[src/rtl/uart_tx_scheduler_if.sv]
// Bundles the CPU write port, the baud timer handshake and the serial line for uart_tx_scheduler.
interface uart_tx_scheduler_if #(
    parameter int FIFO_DEPTH = 4
);
    localparam int CNT_W = $clog2(FIFO_DEPTH) + 1;

    logic             wr_en;
    logic [7:0]       wr_data;
    logic             clr_ovf;
    logic             baud_tick;
    logic             baud_run;
    logic             tx;
    logic             tx_busy;
    logic             tx_done;
    logic [CNT_W-1:0] fifo_count;
    logic             fifo_full;
    logic             ovf;

    modport master (
        output wr_en, wr_data, clr_ovf, baud_tick,
        input  baud_run, tx, tx_busy, tx_done, fifo_count, fifo_full, ovf
    );

    modport slave (
        input  wr_en, wr_data, clr_ovf, baud_tick,
        output baud_run, tx, tx_busy, tx_done, fifo_count, fifo_full, ovf
    );
endinterface

[src/rtl/uart_tx_scheduler.sv]
// UART transmit sequencer: queues CPU bytes in a small FIFO and shifts them out as
// back-to-back frames, holding the baud timer enabled for the whole burst.
module uart_tx_scheduler #(
    parameter int FIFO_DEPTH = 4,
    parameter int DATA_BITS  = 8,
    parameter int STOP_BITS  = 1
) (
    input  logic                 sysclk,
    input  logic                 reset_n,
    uart_tx_scheduler_if.slave   bus
);
    localparam int PTR_W = $clog2(FIFO_DEPTH);
    localparam int CNT_W = PTR_W + 1;
    localparam int BIT_W = $clog2(DATA_BITS);
    localparam logic [BIT_W-1:0] BIT_LAST  = BIT_W'(DATA_BITS - 1);
    localparam logic             STOP_LAST = (STOP_BITS == 2);

    typedef enum logic [1:0] {IDLE, START, DATA, STOP} state_t;

    state_t               state_q, state_d;
    logic [DATA_BITS-1:0] mem_q [FIFO_DEPTH];
    logic [PTR_W-1:0]     wr_ptr_q, wr_ptr_d, rd_ptr_q, rd_ptr_d;
    logic [CNT_W-1:0]     count_q, count_d;
    logic                 ovf_q, ovf_d;
    logic [DATA_BITS-1:0] shift_q, shift_d;
    logic [BIT_W-1:0]     bit_cnt_q, bit_cnt_d;
    logic                 stop_cnt_q, stop_cnt_d;
    logic                 tx_q, tx_d;
    logic                 baud_run_q, baud_run_d;
    logic                 tx_busy_q, tx_busy_d;
    logic                 tx_done_q, tx_done_d;

    logic fifo_full, fifo_empty, pop, push, tick, frame_end;

    assign fifo_full  = (count_q == CNT_W'(FIFO_DEPTH));
    assign fifo_empty = (count_q == '0);
    // Ticks only count once the timer has been enabled for at least one cycle.
    assign tick       = bus.baud_tick && baud_run_q;
    assign frame_end  = tick && (stop_cnt_q == STOP_LAST);

    // ---------------- FSM: state register ----------------
    always_ff @(posedge sysclk) begin
        if (!reset_n) begin
            state_q <= IDLE;
        end else begin
            state_q <= state_d;
        end
    end

    // ---------------- FSM: next state ----------------
    always_comb begin
        state_d = state_q;
        pop     = 1'b0;
        case (state_q)
            IDLE: begin
                if (!fifo_empty) begin
                    pop     = 1'b1;
                    state_d = START;
                end
            end
            START: if (tick) state_d = DATA;
            DATA:  if (tick && bit_cnt_q == BIT_LAST) state_d = STOP;
            STOP: begin
                if (frame_end) begin
                    if (!fifo_empty) begin
                        pop     = 1'b1;
                        state_d = START;
                    end else begin
                        state_d = IDLE;
                    end
                end
            end
            default: state_d = IDLE;
        endcase
    end

    // ---------------- FSM: outputs and shifter ----------------
    always_comb begin
        tx_d       = tx_q;
        baud_run_d = baud_run_q;
        tx_busy_d  = tx_busy_q;
        tx_done_d  = 1'b0;
        shift_d    = shift_q;
        bit_cnt_d  = bit_cnt_q;
        stop_cnt_d = stop_cnt_q;
        case (state_q)
            IDLE: begin
                tx_d       = 1'b1;
                baud_run_d = 1'b0;
                tx_busy_d  = 1'b0;
                if (pop) begin
                    shift_d    = mem_q[rd_ptr_q];
                    tx_d       = 1'b0;
                    baud_run_d = 1'b1;
                    tx_busy_d  = 1'b1;
                end
            end
            START: begin
                if (tick) begin
                    tx_d      = shift_q[0];
                    bit_cnt_d = '0;
                end
            end
            DATA: begin
                if (tick) begin
                    if (bit_cnt_q == BIT_LAST) begin
                        tx_d       = 1'b1;
                        stop_cnt_d = 1'b0;
                    end else begin
                        shift_d   = shift_q >> 1;
                        bit_cnt_d = bit_cnt_q + BIT_W'(1);
                        tx_d      = shift_q[1];
                    end
                end
            end
            STOP: begin
                if (frame_end) begin
                    tx_done_d = 1'b1;
                    if (pop) begin
                        shift_d = mem_q[rd_ptr_q];
                        tx_d    = 1'b0;
                    end else begin
                        baud_run_d = 1'b0;
                        tx_busy_d  = 1'b0;
                    end
                end else if (tick) begin
                    stop_cnt_d = stop_cnt_q + 1'b1;
                end
            end
            default: tx_d = 1'b1;
        endcase
    end

    // ---------------- FIFO bookkeeping ----------------
    // A full FIFO still accepts a write when a pop frees a slot in the same cycle.
    assign push = bus.wr_en && (!fifo_full || pop);

    always_comb begin
        wr_ptr_d = push ? wr_ptr_q + PTR_W'(1) : wr_ptr_q;
        rd_ptr_d = pop  ? rd_ptr_q + PTR_W'(1) : rd_ptr_q;
        case ({push, pop})
            2'b10:   count_d = count_q + CNT_W'(1);
            2'b01:   count_d = count_q - CNT_W'(1);
            default: count_d = count_q;
        endcase
        if (bus.wr_en && fifo_full && !pop) begin
            ovf_d = 1'b1;
        end else if (bus.clr_ovf) begin
            ovf_d = 1'b0;
        end else begin
            ovf_d = ovf_q;
        end
    end

    always_ff @(posedge sysclk) begin
        if (push) begin
            mem_q[wr_ptr_q] <= bus.wr_data[DATA_BITS-1:0];
        end
    end

    always_ff @(posedge sysclk) begin
        if (!reset_n) begin
            wr_ptr_q   <= '0;
            rd_ptr_q   <= '0;
            count_q    <= '0;
            ovf_q      <= 1'b0;
            shift_q    <= '0;
            bit_cnt_q  <= '0;
            stop_cnt_q <= 1'b0;
            tx_q       <= 1'b1;
            baud_run_q <= 1'b0;
            tx_busy_q  <= 1'b0;
            tx_done_q  <= 1'b0;
        end else begin
            wr_ptr_q   <= wr_ptr_d;
            rd_ptr_q   <= rd_ptr_d;
            count_q    <= count_d;
            ovf_q      <= ovf_d;
            shift_q    <= shift_d;
            bit_cnt_q  <= bit_cnt_d;
            stop_cnt_q <= stop_cnt_d;
            tx_q       <= tx_d;
            baud_run_q <= baud_run_d;
            tx_busy_q  <= tx_busy_d;
            tx_done_q  <= tx_done_d;
        end
    end

    assign bus.tx         = tx_q;
    assign bus.baud_run   = baud_run_q;
    assign bus.tx_busy    = tx_busy_q;
    assign bus.tx_done    = tx_done_q;
    assign bus.fifo_count = count_q;
    assign bus.fifo_full  = fifo_full;
    assign bus.ovf        = ovf_q;
endmodule
[src/flat_wrapper.sv]
// flat-port wrapper written by rule: the top's interface ports become plain ports
module uart_tx_scheduler_flat 
#(
    parameter int FIFO_DEPTH = 4,
    parameter int DATA_BITS  = 8,
    parameter int STOP_BITS  = 1
)
  (sysclk, reset_n, bus_wr_en, bus_wr_data, bus_clr_ovf, bus_baud_tick, bus_baud_run, bus_tx, bus_tx_busy, bus_tx_done, bus_fifo_count, bus_fifo_full, bus_ovf);
  uart_tx_scheduler_if #(.FIFO_DEPTH(FIFO_DEPTH)) bus_i ();
  input  logic sysclk;
  input  logic reset_n;
  input wire logic [$bits(bus_i.wr_en)-1:0] bus_wr_en;
  input wire logic [$bits(bus_i.wr_data)-1:0] bus_wr_data;
  input wire logic [$bits(bus_i.clr_ovf)-1:0] bus_clr_ovf;
  input wire logic [$bits(bus_i.baud_tick)-1:0] bus_baud_tick;
  output wire logic [$bits(bus_i.baud_run)-1:0] bus_baud_run;
  output wire logic [$bits(bus_i.tx)-1:0] bus_tx;
  output wire logic [$bits(bus_i.tx_busy)-1:0] bus_tx_busy;
  output wire logic [$bits(bus_i.tx_done)-1:0] bus_tx_done;
  output wire logic [$bits(bus_i.fifo_count)-1:0] bus_fifo_count;
  output wire logic [$bits(bus_i.fifo_full)-1:0] bus_fifo_full;
  output wire logic [$bits(bus_i.ovf)-1:0] bus_ovf;
  assign bus_i.wr_en = bus_wr_en;
  assign bus_i.wr_data = bus_wr_data;
  assign bus_i.clr_ovf = bus_clr_ovf;
  assign bus_i.baud_tick = bus_baud_tick;
  assign bus_baud_run = bus_i.baud_run;
  assign bus_tx = bus_i.tx;
  assign bus_tx_busy = bus_i.tx_busy;
  assign bus_tx_done = bus_i.tx_done;
  assign bus_fifo_count = bus_i.fifo_count;
  assign bus_fifo_full = bus_i.fifo_full;
  assign bus_ovf = bus_i.ovf;
  uart_tx_scheduler #(.FIFO_DEPTH(FIFO_DEPTH), .DATA_BITS(DATA_BITS), .STOP_BITS(STOP_BITS)) u_core (.sysclk(sysclk), .reset_n(reset_n), .bus(bus_i));
endmodule
[config.mk]
export PLATFORM = asap7
export DESIGN_NAME = uart_tx_scheduler_flat
export DESIGN_NICKNAME = d
export VERILOG_FILES = /design/src/rtl/uart_tx_scheduler_if.sv /design/src/rtl/uart_tx_scheduler.sv /design/src/flat_wrapper.sv
export SDC_FILE = /design/constraint.sdc
export NUM_CORES = 1
export LEC_CHECK = 0
export BUFFER_PORTS_ARGS = -buffer_cell BUFx3_ASAP7_75t_R
export CAP_MARGIN = 20
export CORE_MARGIN = 3
export CORE_UTILIZATION = 47
export CORNER = BC
export CTS_CLUSTER_SIZE = 14
export DETAILED_ROUTE_END_ITERATION = 8
export HOLD_SLACK_MARGIN = 2.0
export PLACE_DENSITY = 0.69
export SYNTH_ARGS = -nofsm -noshare
export SYNTH_HDL_FRONTEND = slang
export SYNTH_SLANG_ARGS = --single-unit
[constraint.sdc]
# times in ps, capacitances in fF
create_clock -name sysclk -period 510 [get_ports sysclk]
set_input_delay 76.5 -clock sysclk [delete_from_list [all_inputs] [get_ports sysclk]]
set_output_delay 76.5 -clock sysclk [all_outputs]
set_load 3 [all_outputs]
[asap7_excerpts/config.mk]
# Excerpt of asap7/config.mk
# A value set with ?= is a default, which the design's own settings replace.
export DONT_USE_CELLS          = *x1p*_ASAP7* *xp*_ASAP7*
export DONT_USE_CELLS          += SDF* ICG*
export IO_PLACER_H             ?= M4
export IO_PLACER_V             ?= M5
export PLACE_DENSITY ?= 0.60
export MIN_ROUTING_LAYER       ?= M2
export MIN_CLK_ROUTING_LAYER   ?= M4
export MAX_ROUTING_LAYER       ?= M7
[asap7_excerpts/tech.lef]
# Excerpt of asap7/lef/asap7_tech_1x_201209.lef
LAYER M2
  TYPE ROUTING ;
  DIRECTION HORIZONTAL ;
  WIDTH 0.018 ;
  PITCH 0.045 0.036 ;
END M2
LAYER M3
  TYPE ROUTING ;
  DIRECTION VERTICAL ;
  PITCH 0.036 ;
  WIDTH 0.018 ;
END M3
LAYER M4
  TYPE ROUTING ;
  DIRECTION HORIZONTAL ;
  PITCH 0.048 ;
  WIDTH 0.024 ;
END M4
LAYER M5
  TYPE ROUTING ;
  DIRECTION VERTICAL ;
  PITCH 0.048 ;
  WIDTH 0.024 ;
END M5
LAYER M6
  TYPE ROUTING ;
  DIRECTION HORIZONTAL ;
  PITCH 0.064 ;
  WIDTH 0.032 ;
END M6
LAYER M7
  TYPE ROUTING ;
  DIRECTION VERTICAL ;
  PITCH 0.064 ;
  WIDTH 0.032 ;
  TYPE ROUTING ;
  DIRECTION VERTICAL ;
END M7
# Excerpt of asap7/lef/asap7sc7p5t_28_R_1x_220121a.lef
SITE asap7sc7p5t
  CLASS CORE ;
  SIZE 0.054 BY 0.270 ;
END asap7sc7p5t
[asap7_excerpts/setRC.tcl]
# Excerpt of asap7/setRC.tcl
# kohm/um and fF/um, for estimates until the routed wires are extracted.
set_layer_rc -layer M2 -resistance 4.62311E-02 -capacitance 1.84542E-01
set_layer_rc -layer M3 -resistance 3.63251E-02 -capacitance 1.53955E-01
set_layer_rc -layer M4 -resistance 2.03083E-02 -capacitance 1.89434E-01
set_layer_rc -layer M5 -resistance 1.93005E-02 -capacitance 1.71593E-01
set_layer_rc -layer M6 -resistance 1.18619E-02 -capacitance 1.76146E-01
set_layer_rc -layer M7 -resistance 1.25311E-02 -capacitance 1.47030E-01
set_wire_rc -signal -resistance 3.23151E-02 -capacitance 1.73323E-01
set_wire_rc -clock -resistance 5.13971E-02 -capacitance 1.44549E-01
[asap7_excerpts/cells.lib]
/* An excerpt, not the whole library; the values are those that the flow read. Cells: for some kinds
   of gate, the type with the most instances after synthesis (run 1). Some cells of the worst setup
   path after synthesis (run 1) are included. Delay tables are given for some arcs of that path, cut
   to the rows and columns near its slews and loads. Of an arc's conditions, only those that set its
   delay on the path are kept. The other tables are samples, cut to their first index points. Units
   and nominal conditions, the same in each file, are given once. Everything else is left out. */
/* asap7/lib/NLDM/asap7sc7p5t_AO_RVT_FF_nldm_211120.lib.gz */
library (asap7sc7p5t_AO_RVT_FF_nldm_211120) {
  delay_model : table_lookup;
  capacitive_load_unit (1,ff);
  leakage_power_unit : "1pW";
  time_unit : "1ps";
  voltage_unit : "1V";
  input_threshold_pct_fall : 50;
  input_threshold_pct_rise : 50;
  nom_temperature : 0;
  nom_voltage : 0.77;
  output_threshold_pct_fall : 50;
  output_threshold_pct_rise : 50;
  slew_lower_threshold_pct_fall : 10;
  slew_lower_threshold_pct_rise : 10;
  slew_upper_threshold_pct_fall : 90;
  slew_upper_threshold_pct_rise : 90;
  operating_conditions (PVT_0P77V_0C) {
    process : 1;
    temperature : 0;
    voltage : 0.77;
  }
  lu_table_template (delay_template_7x7_x1) {
    variable_1 : input_net_transition;
    variable_2 : total_output_net_capacitance;
  }
  cell (AO21x1_ASAP7_75t_R) {
    area : 0.08748;
    leakage_power () {
      value : 82.0151;
    }
    pin (Y) {
      direction : output;
      function : "(A1 * A2) + (B)";
      timing () {
        related_pin : "A1";
        timing_sense : positive_unate;
        timing_type : combinational;
        cell_fall (delay_template_7x7_x1) {
          index_1 ("5, 10");
          index_2 ("0.72, 1.44");
          values ( \
            "14.2571, 16.4411", \
            "15.7496, 17.9323" \
          );
        }
      }
    }
    pin (A1) {
      direction : input;
      capacitance : 0.620008;
    }
    pin (A2) {
      direction : input;
      capacitance : 0.634173;
    }
    pin (B) {
      direction : input;
      capacitance : 0.634463;
    }
  }
}
/* asap7/lib/NLDM/asap7sc7p5t_INVBUF_RVT_FF_nldm_220122.lib.gz */
library (asap7sc7p5t_INVBUF_RVT_FF_nldm_211120) {
  lu_table_template (delay_template_7x7_x1) {
    variable_1 : input_net_transition;
    variable_2 : total_output_net_capacitance;
  }
  cell (INVx1_ASAP7_75t_R) {
    area : 0.04374;
    pin (Y) {
      direction : output;
      function : "!A";
      timing () {
        related_pin : "A";
        timing_sense : negative_unate;
        timing_type : combinational;
        cell_fall (delay_template_7x7_x1) {
          index_1 ("5, 10, 20");
          index_2 ("0.72, 1.44");
          values ( \
            "4.69356, 6.37879", \
            "5.91043, 7.93671", \
            "7.4414, 10.1602" \
          );
        }
      }
    }
    pin (A) {
      direction : input;
      capacitance : 0.683716;
    }
  }
}
/* asap7/lib/NLDM/asap7sc7p5t_OA_RVT_FF_nldm_211120.lib.gz */
library (asap7sc7p5t_OA_RVT_FF_nldm_211120) {
  lu_table_template (delay_template_7x7_x1) {
    variable_1 : input_net_transition;
    variable_2 : total_output_net_capacitance;
  }
  cell (OA21x2_ASAP7_75t_R) {
    area : 0.10206;
    leakage_power () {
      value : 118.393;
    }
    pin (Y) {
      direction : output;
      function : "(A1 * B) + (A2 * B)";
      timing () {
        related_pin : "B";
        timing_sense : positive_unate;
        timing_type : combinational;
        when : "(A1 * !A2)";
        cell_rise (delay_template_7x7_x1) {
          index_1 ("10, 20, 40");
          index_2 ("1.44, 2.88");
          values ( \
            "17.1387, 19.688", \
            "18.9316, 21.4773", \
            "21.713, 24.3251" \
          );
        }
      }
    }
    pin (A1) {
      direction : input;
      capacitance : 0.618357;
    }
    pin (A2) {
      direction : input;
      capacitance : 0.64849;
    }
    pin (B) {
      direction : input;
      capacitance : 0.636321;
    }
  }
}
/* asap7/lib/NLDM/asap7sc7p5t_SIMPLE_RVT_FF_nldm_211120.lib.gz */
library (asap7sc7p5t_SIMPLE_RVT_FF_nldm_250407) {
  lu_table_template (delay_template_7x7) {
    variable_1 : input_net_transition;
    variable_2 : total_output_net_capacitance;
  }
  cell (AND2x2_ASAP7_75t_R) {
    area : 0.08748;
    cell_leakage_power : 91.3895;
    leakage_power () {
      value : 91.3895;
    }
    pin (Y) {
      direction : output;
      function : "(A * B)";
    }
    pin (A) {
      direction : input;
      capacitance : 0.565527;
    }
    pin (B) {
      direction : input;
      capacitance : 0.577011;
    }
  }
  cell (NAND2x1_ASAP7_75t_R) {
    area : 0.08748;
    cell_leakage_power : 73.0228;
    leakage_power () {
      value : 73.0228;
    }
    pin (Y) {
      direction : output;
      function : "(!A) + (!B)";
    }
    pin (A) {
      direction : input;
      capacitance : 1.07898;
    }
    pin (B) {
      direction : input;
      capacitance : 1.08055;
    }
  }
  cell (NAND2x2_ASAP7_75t_R) {
    area : 0.1458;
    pin (Y) {
      direction : output;
      function : "(!A) + (!B)";
      timing () {
        related_pin : "B";
        timing_sense : negative_unate;
        timing_type : combinational;
        cell_rise (delay_template_7x7) {
          index_1 ("5, 10, 20");
          index_2 ("1.44, 2.88, 5.76");
          values ( \
            "6.34255, 8.44249, 12.4331", \
            "7.92297, 10.0419, 14.0515", \
            "10.1703, 12.9648, 17.418" \
          );
        }
      }
    }
    pin (A) {
      direction : input;
      capacitance : 2.09909;
    }
    pin (B) {
      direction : input;
      capacitance : 2.22176;
    }
  }
  cell (OR5x1_ASAP7_75t_R) {
    area : 0.11664;
    pin (Y) {
      direction : output;
      function : "(A) + (B) + (C) + (D) + (E)";
      timing () {
        related_pin : "E";
        timing_sense : positive_unate;
        timing_type : combinational;
        cell_fall (delay_template_7x7) {
          index_1 ("5, 10");
          index_2 ("1.44, 2.88");
          values ( \
            "34.6834, 39.835", \
            "35.5111, 40.6736" \
          );
        }
      }
    }
    pin (A) {
      direction : input;
      capacitance : 0.56734;
    }
    pin (B) {
      direction : input;
      capacitance : 0.522478;
    }
    pin (C) {
      direction : input;
      capacitance : 0.520474;
    }
    pin (D) {
      direction : input;
      capacitance : 0.52088;
    }
    pin (E) {
      direction : input;
      capacitance : 0.561649;
    }
  }
}
/* asap7/lib/NLDM/asap7sc7p5t_SEQ_RVT_FF_nldm_220123.lib */
library (asap7sc7p5t_SEQ_RVT_FF_nldm_220123) {
  power_lut_template (passive_power_template_7x1) {
    variable_1 : input_transition_time;
  }
  cell (DFFHQNx1_ASAP7_75t_R) {
    area : 0.2916;
    leakage_power () {
      value : 150.698;
    }
    pin (QN) {
      direction : output;
      function : "IQN";
    }
    pin (CLK) {
      direction : input;
      capacitance : 0.52201;
      internal_power () {
        when : "(!D * !QN)";
        fall_power (passive_power_template_7x1) {
          index_1 ("5, 10, 20");
          values ( \
            "0.729938, 0.724046, 0.718802" \
          );
        }
      }
    }
    pin (D) {
      direction : input;
      capacitance : 0.62135;
    }
    ff (IQN,IQNN) {
      clocked_on : "CLK";
      next_state : "!D";
    }
  }
}
# After elaboration in Yosys (flattened, before gate mapping)
# Memory sizes are Yosys's and may differ from the RTL's. A register that Yosys moved wholly into a read port is not among the register bits.
# Cells that the tools add are included.
# word_totals
reg_bits	25
ram_bits	32
inputBits	13
output_inout_bits	9
memories	1
# memory_table
memory	words	width	rd	rd_clocked_by_memory_dff	wr	line	source
u_core.mem_q	4	8	1	1	1	uart_tx_scheduler.sv:21	logic [DATA_BITS-1:0] mem_q [FIFO_DEPTH];
# op_classes
addsub	6
n_eq_ne	18
mux	42
n_bitwise	1
reduce_logical	24
# op_table
operator	count
2-to-1 mux 8 bit	4
one-hot mux 8 bit (3 select lines)	1
2-to-1 mux 1 bit	21
AND reduction 4 bit	4
!= test 2 x 1 -> 1 bit, second input constant	7
2-to-1 mux 2 bit	6
one-hot mux 3 bit (2 select lines)	2
nonzero test 2 bit	5
2-to-1 mux 3 bit	3
!= test 2 bit, second input constant	4
one-hot mux 2 bit (4 select lines)	1
adder 3 x 1 -> 3 bit, second input constant	2
equality test 2 bit, second input constant	3
equality test 3 bit, second input constant	2
logical AND 1 bit	6
one-hot mux 1 bit (2 select lines)	3
AND reduction 5 bit	1
adder 2 x 1 -> 2 bit, second input constant	2
equality test 2 x 1 -> 1 bit, second input constant	2
one-hot mux 1 bit (4 select lines)	1
logical NOT 3 bit	1
AND reduction 3 bit	1
nonzero test 3 bit	1
subtractor 3 x 1 -> 3 bit, second input constant	1
other kinds (6)	7

# Logic depth before layout (Yosys ltp)
# Gate-level depths: netlist (run 1).
# logic_depth
depth_word	8
ltp_mapped	8
depth_no_buf	5

# Least setup slack after synthesis (run 1)
# Ideal clock, no wire load.
# synth_path
path_type	input to register
startpoint	input bus_baud_tick
endpoint	memory u_core.mem_q[3][6]
setup_time_ps	15.0
arrival_ps	208.2
required_time_ps	495.0
slack_ps	286.7
path_stages	8
path_buffers	3
cell_sequence	INVx1 > OR5x1 > BUFx6f > AO21x1 > BUFx6f > BUFx12f > NAND2x2 > OA21x2
# synth_between
elab_chain_len	8
# synth_lines
element	line	source
start, declared	flat_wrapper.sv:15	input wire logic [$bits(bus_i.baud_tick)-1:0] bus_baud_tick;
logical AND 1 bit	uart_tx_scheduler.sv:38	assign tick = bus.baud_tick && baud_run_q;
logical AND 1 bit	uart_tx_scheduler.sv:39	assign frame_end = tick && (stop_cnt_q == STOP_LAST);
2-to-1 mux 1 bit	uart_tx_scheduler.sv:64	if (frame_end) begin
one-hot mux 1 bit (2 select lines)	uart_tx_scheduler.sv:54	case (state_q)
logical OR 1 bit	uart_tx_scheduler.sv:136	assign push = bus.wr_en && (!fifo_full || pop);
logical AND 1 bit	uart_tx_scheduler.sv:136	
2-to-1 mux 1 bit	uart_tx_scheduler.sv:156	if (push) begin
2-to-1 mux 1 bit (implied by the code)	uart_tx_scheduler.sv:157	mem_q[wr_ptr_q] <= bus.wr_data[DATA_BITS-1:0];
end, declared	uart_tx_scheduler.sv:21	
# Every way passes these cells.

# Worst setup path in the final report (run 1)
# layout_path
startpoint	register u_core.state_q[1]
endpoint	memory u_core.mem_q[3][0]
# layout_between
elab_chain_len	6
elab_cells_between_ends	7
cone_classes	1 x eq/ne; 3 x mux; 3 x reduce/logical
# layout_lines
element	line	source
start, declared	uart_tx_scheduler.sv:20	state_t state_q, state_d;
start signal, assigned	uart_tx_scheduler.sv:46	state_q <= state_d;
equality test 2 bit / logical NOT 2 bit (equally long branches)	uart_tx_scheduler.sv:54	
one-hot mux 1 bit (2 select lines) *	uart_tx_scheduler.sv:54	
logical OR 1 bit *	uart_tx_scheduler.sv:136	
logical AND 1 bit *	uart_tx_scheduler.sv:136	
2-to-1 mux 1 bit *	uart_tx_scheduler.sv:156	
2-to-1 mux 1 bit (implied by the code) *	uart_tx_scheduler.sv:157	
# Mark *: on every way between the ends. The rest lies on a longest branch, timed or not.

# Use of the excerpt's cells after synthesis (run 1)
# synth_cells_by_type
cell	count	total_area_um2
DFFHQNx1	59	17.204
OA21x2	38	3.878
NAND2x1	37	3.237
AO21x1	36	3.149
AND2x2	26	2.274
INVx1	25	1.094
NAND2x2	2	0.292
OR5x1	1	0.117
types not in the excerpt (21)	111	11.854
all cells	335	43.098

# Cell delays on the worst setup path before layout (run 1)
# Ideal clock, no wire load.
# synth_launch
path_type	input to register
port_arrival_ps	76.5
# synth_arcs
cell	pins	edge_in_out	input_slew_ps	fanout	output_load_fF	cell_delay_ps	out_arrival_ps
INVx1	A -> Y	rise -> fall	0.0	1	0.56	3.2	79.7
OR5x1	E -> Y	fall -> fall	3.3	3	2.55	38.4	118.1
BUFx6f	A -> Y	fall -> fall	21.1	10	6.29	18.6	136.6
AO21x1	A1 -> Y	fall -> fall	9.1	1	1.33	17.3	154.0
BUFx6f	A -> Y	fall -> fall	10.2	8	10.16	17.2	171.1
BUFx12f	A -> Y	fall -> fall	12.0	10	8.01	15.2	186.3
NAND2x2	B -> Y	fall -> rise	7.7	1	0.64	6.0	192.3
OA21x2	B -> Y	rise -> rise	11.4	1	0.62	15.9	208.2
# synth_path_end
arrival_ps	208.2
required_time_ps	495.0
slack_ps	286.7

==> results.md, run 1 <==
- Outcome: finished, final reports clean
- Setup slack, reg-to-reg: 255 ps
- Pre-CTS WS: 237 ps
- YS warnings: 1
- Final min period: 255 ps
- Max Transition Viols Final: 0
- CTS buffer count: 9
- Synthesized area: around 43 sq um
- First-pass DRT Iterations: 2
- Worst Hold Depth: 2
- Setup violations, final: 0
- Layout net count: about 360
- Worst r2r src: u_core.state_q[1]$_SDFFE_PN0P_
- Root Buffer: BUFx2
- Arrival time at the worst endpoint: 291 ps
- Unrepaired setup endpoints after global routing: no
- Xor/xnor share of the synthesized area: 0.00744
- Clock-pin slew on the worst setup and hold paths: 23 ps
- M4 WL post-DR: about 61 um
- CP Class: reg -> reg
- Synth top area cells: DFFHQNx1, OA21x2, NAND2x1, AO21x1, AND2x2
- Ratio of cells with drive above 1 in the final layout: 0.349
- Max Cap Viol: 0
- # diodes: 0
- Pin count of the biggest net entering global routing: 30
- Die Span X: about 16 um
- Rel. slew slack: 0.640
- Clock Latency Late Sink: approximately 45 ps
- Worst vdd ir: ~2.7 mV
- Post-Syn Nets: around 350
- HP Class: reg -> reg
- PD cells: between 10,000 and 15,000 mW/mm^2
- Adder-cell area share of the yosys netlist: 0
- CTS Sinks: 59
- # DRC: 0
- Worst Setup SP: u_core.state_q[1]$_SDFFE_PN0P_
- Drt total wl: 737 um
- Overall Power: 512 uW
- Crit. End Element: flip-flop
- M2 WL: roughly 330 um
- Synth-to-Final Area Change: 6.77%
- Vias in the first global route: 2,621
- Worst-path fanout max: 17
- Top-area cell type share of the netlist area: 0.399
- Compound-Gate Fraction of Synth Area: 0.257
- Setup bufs post-CTS: 0
- Final Cell Area: roughly 46 sq um
- Placed inst area: around 45 sq um
- Largest family of logic cells by synthesized area: compound AO/OA/AOI/OAI gates
- Initial core utilization: 0.494
- Sequential area share after synthesis: 0.399
- Hold-fix buffers at CTS: 0
- Wire length on M3: between 300 and 400 um
- R2R Path End: u_core.mem_q[3][0]$_DFFE_PP_
- Top_reg_cell synth: DFFHQNx1
- I/O pin cnt: 22
- Floorplan die height: about 16 um
- HPWL Detailed: 517 um
- Tcrit/Tclk final: 0.499
- Top-count cell post-synth: DFFHQNx1
- IO buf count: 21
- Wirelength per Cell: ~1.8 um
- CTS tree: built
- Die footprint: between 200 and 250 sq um
- Count of final hold-check violations: 0
- Clock buffer depth: 2
- CTS H-Tree Depth: 3
- Kind of start point of the critical path: flip-flop
- Mapped Cells: approximately 340
- GPL Wtd Cong: about 0.54
- Post-synthesis async set-or-reset flop share: 0
- TNS Setup: 0 ps
- First-pass GRT wire length: 1.21 mm
- Drt initial violations: between 90 and 100
- Leakage: approximately 0.028 uW
- Vias per inst: 6.74
- Netlist cell types: 29
- Worst min-delay path startpoint: u_core.rd_ptr_q[1]$_SDFFE_PN0P_
- Rows: 34
- Worst-Margin Slew: ~120 ps
- Core region area: just under 90 sq um
- Simple-gate share of the synthesized area: 0.253
- Highest clock rate: 3930 MHz
- Post-Syn Area per Cell: 0.129 sq um
- Post-synth top cells: DFFHQNx1, OA21x2, NAND2x1
- Required time of the critical path: around 550 ps
- Final ANT Viol Nets: 0
- GRT overflow: 0
- Synth Register Bits: 59
- CTS resizes: 0
- Final setup margin: between 200 and 300 ps
- Skew final: about 4.4 ps
- Via count: roughly 2,800
- Total GRT Usage: 0.0372
- R2R depth: 4
- Synth area leader: DFFHQNx1
[layout by cell type (no fill, tap or decap), types with 7 or more instances in the layout]
cell type,synthesis,final
AND2x2,26,26
BUFx3,6,21
OA21x2,38,38
INVx1,25,25
NAND2x1,37,37
AOI21x1,7,7
DFFHQNx1,59,59
OR3x1,14,14
BUFx2,10,9
AO21x1,36,36
NOR2x1,10,10
AND3x1,13,13
AO222x2,7,7
AND4x1,12,12
[routing by layer]
layer	part of all wire	global-route usage	vias up
M7	0	0	-
M2	0.44	0.0887	1520
M1	-	-	1179
M3	0.45	0.0644	100
M6	0	0	0
M5	0.026	0.0111	0
M4	0.083	0.0173	20
[layout make-up]
class                           instances  area, sq um
Fill cell                             457         41.2
Multi-Input combinational cell        227         22.3
Sequential cell                        59         17.2
Tap cell                               68         1.98
Timing Repair Buffer                   21         1.84
Clock buffer                           13         1.24
Inverter                               27         1.21
Clock inverter                          3        0.219
[cells by family after synthesis]
group	after synthesis
xor+xnor	2
buf+inv	49
simple gates	120
compound gates	105
flops	59
[power breakdown]
group | internal [uW] | switching [uW] | leakage (uW)
logic | 82.4 | 56.2 | 0.0183
clock network | 53.6 | 66.9 | 0.00103
registers | 226 | 26.5 | 0.00897
total | 362 | 150 | 0.0283
[state kept, by name, indices dropped and copies added (netlist names), 2 cells and up, named ones only]
signal and count:
u_core.bit_cnt_q 3, u_core.bus.fifo_count 3, u_core.mem_q 32, u_core.rd_ptr_q 2, u_core.shift_q 8, u_core.state_q 2
u_core.wr_ptr_q 2
[worst max-delay path: stages (launching register included)]
cell	delay, ps
DFFHQNx1	70
NAND2x1	44
AND4x1	36
AO21x1	60
OA21x2	29
[through the flow]
| stage | utilization | hold slack, ps | cells |
|---|---|---|---|
| after floorplan | - | 43.3 | 335 |
| after global placement | 0.511 | 44.6 | 402 |
| after detailed placement | 0.511 | 44.4 | 402 |
| after CTS | 0.527 | 44.6 | 418 |
| after global routing | 0.527 | 42.2 | 418 |
| final | 0.527 | 45.0 | 418 |
[how the worst max path moves through the flow]
stage	to	slack (ps)	depth (start not counted)
after floorplan	u_core.mem_q[3][6]$_DFFE_PP_	287	8
after global placement	u_core.mem_q[3][0]$_DFFE_PP_	238	6
after detailed placement	u_core.mem_q[3][0]$_DFFE_PP_	237	6
after CTS	u_core.mem_q[3][0]$_DFFE_PP_	257	4
after global routing	u_core.mem_q[3][0]$_DFFE_PP_	247	4
final	u_core.mem_q[3][0]$_DFFE_PP_	255	4
Power figures use the tool's default switching activity.
==> run 2, diff against run 1 <==
Settings changed: ABC_AREA from default to 1, PLACE_DENSITY 0.69 to 0.72.
Clock period 510 ps to 212 ps, I/O delays scaled along.
==> results.md, run 2 <==
- Outcome: finished, final reports clean
- Final ANT Viol Nets: 0
- Netlist cell types: 29
- Clock buffer depth: 2
- Setup violations, final: 0
- # diodes: 0
- Post-Syn Area per Cell: between 0.1 and 0.15 sq um
- Sequential Area: roughly 17 sq um
- Die footprint: about 240 sq um
- Final min period: 207 ps
- Top-area cell type share of the netlist area: 0.414
- HPWL Detailed: roughly 520 um
- Area of the multi-input gates: 21.0 sq um
- Kind of start point of the critical path: flip-flop
- CTS tree: built
- Fill count: ~450
- Post-synthesis async set-or-reset flop share: 0
- Synth Register Bits: 59
- Core region area: roughly 83 sq um
- Worst path slowest cell: DFFHQNx1
- Worst Hold Depth: 3
- Drt initial violations: 48
- Max Cap Viol: 0
- Rel. slew slack: 0.730
- Root Buffer: BUFx2
- Worst-Margin Slew: around 86 ps
- CTS Sinks: approximately 60
- Synth-to-Final Area Change: 12.8%
- R2R depth: 9
- Required time of the critical path: ~240 ps
- Worst vdd ir: approximately 8.3 mV
- Drt total wl: between 600 and 700 um
- Synth top area cells: DFFHQNx1, AO21x1, NOR2x1, OAI21x1, NAND2x1
- Synthesized area: 41.5 sq um
- Skew final: 3.48 ps
- Via count: 2,623
- I/O pin cnt: 22
- Max Transition Viols Final: 0
- GRT overflow: 0
- Leakage: between 0.02 and 0.03 uW
- Crit. End Element: flip-flop
- Clock Latency Late Sink: approximately 44 ps
- Final core occ: 0.563
- Worst-path fanout max: 8
- Rows: 33
- Arrival time at the worst endpoint: 238 ps
- Wirelength per Cell: 1.59 um
- Pin count of the biggest net entering global routing: 18
- Ratio of cells with drive above 1 in the final layout: 0.284
- Layout net count: between 300 and 400
- CTS buffer count: 9
- Placed Instances: 401
- Hold WS: 6.12 ps
- CP Class: reg -> reg
- TNS Setup: 0 ps
- PD cells: about 43,000 mW/mm^2
- Setup slack, reg-to-reg: 5 ps
- Layout Cells excl Fill: roughly 430
- First-pass DRT Iterations: 4
- Unrepaired setup endpoints after global routing: no
- Vias per inst: slightly above 6
- Sequential area share after synthesis: 0.414
- Post-Syn Nets: about 330
- First-pass GRT wire length: about 1.1 mm
- Top_reg_cell synth: DFFHQNx1
- YS warnings: 1
- Top-count cell post-synth: AO21x1
- HP Class: in -> reg
- # DRC: 0
- Total GRT Usage: 0.0355
- Clock-pin slew on the worst setup and hold paths: around 23 ps
- Highest clock rate: a little under 5000 MHz
- Biggest regs: u_core.mem_q: 32 flops, u_core.shift_q: 8 flops
- GPL Wtd Cong: 0.535
- Most frequent cells in the layout: AO21x1, DFFHQNx1, NOR2x1, BUFx3, NAND2x1
- CTS H-Tree Depth: 3
- Count of final hold-check violations: 0
- Mapped Cells: about 320
- Floorplan die height: roughly 15 um
- Die Span X: approximately 15 um
- Synth area leader: DFFHQNx1
- CP peak stage delay: roughly 55 ps
- Largest Register: u_core.mem_q
- Tcrit/Tclk final: 0.976
- Initial core utilization: 0.499
- Most common cell after layout, fill and taps aside: AO21x1
- Max FFs per register: 32
- Post-synth top cells: AO21x1, DFFHQNx1, NOR2x1
- Vias in the first global route: approximately 2,500
- CP cell instances: BUFx3 -> NOR2x1 -> INVx2 -> AO21x2 -> INVx1 -> AO21x1 -> BUFx3 -> NOR2x1 -> AOI211x1
- IO buf count: 21
run 2: changes by cell type after synthesis, moves of 7 or more:
cell | previous run | this run
AO21x1 | 36 | 60
OR3x1 | 14 | 0
NAND2x1 | 37 | 27
OAI21x1 | 5 | 25
AO21x2 | 2 | 11
NOR2x1 | 10 | 36
OA21x2 | 38 | 3
AO222x2 | 7 | 0
AND2x2 | 26 | 5
AND4x1 | 12 | 0
run 2: timing repair:
item / in CTS / in global routing
endpoints found under the hold margin: 27 / 1
hold buffers: 8 / 1
gates resized for setup: 0 / 2
setup buffers: 0 / 3
endpoints found under the setup margin: 0 / 11
run 2: path summary, 6_finish.rpt:
kind,startpoint,to
max,u_core.state_q[1]$_SDFFE_PN0P_,u_core.shift_q[7]$_SDFFE_PN0P_
min,reset_n,u_core.bus.fifo_count[0]$_SDFFE_PN0P_
max reg2reg,u_core.state_q[1]$_SDFFE_PN0P_,u_core.shift_q[7]$_SDFFE_PN0P_
min reg2reg,u_core.mem_q[2][0]$_DFFE_PP_,u_core.mem_q[2][0]$_DFFE_PP_
run 2: routing by layer:
layer	vias to the layer above	routed length, um	track usage
M7	-	0	0
M5	2	31	0.0172
M6	0	0	0
M2	1380	280	0.0754
M3	77	326	0.0663
M4	30	45	0.0147
M1	1134	-	-
run 2: cells by family (layout without fill, tap and decap cells):
family | Yosys count | in the layout | synth area share
xor gates and xnor gates | 1 | 1 | 0.00386
DFF | 59 | 59 | 0.414
AOI/OAI and AO/OA | 113 | 113 | 0.272
and+or+nand+nor | 102 | 102 | 0.229
buffers and inverters | 46 | 88 | 0.0811
run 2: worst max-delay path: cells and delay by family (launching register included):
| family | cells | cell delay (ps) |
|---|---|---|
| compound gates | 3 | 54 |
| flops | 1 | 55 |
| simple gates | 2 | 22 |
| buf+inv | 4 | 59 |
run 2: metrics by stage:
step | setup WS [ps] | power [uW] | cell area, sq um
after floorplan | 3.57 | 1620 | 41.5
after global placement | 7.20 | 1710 | 44.3
after detailed placement | 4.51 | 1720 | 44.3
after CTS | 5.81 | 2010 | 46.5
after global routing | 0.162 | 2080 | 46.9
final | 5.17 | 2010 | 46.9
run 2: final cells by class:
class,count,share of cell area
inverters,29,0.0302
well taps,66,0.0411
clock buffers,13,0.0280
multi-input cells,216,0.447
flip-flops and latches,59,0.368
repair buffers,43,0.0812
clock inverters,3,0.00467
run 2: power by group:
group	switching (uW)	internal (uW)	total, uW
Sequential	118	686	804
Clock	159	144	303
Combinational	464	434	899
Total	741	1260	2010
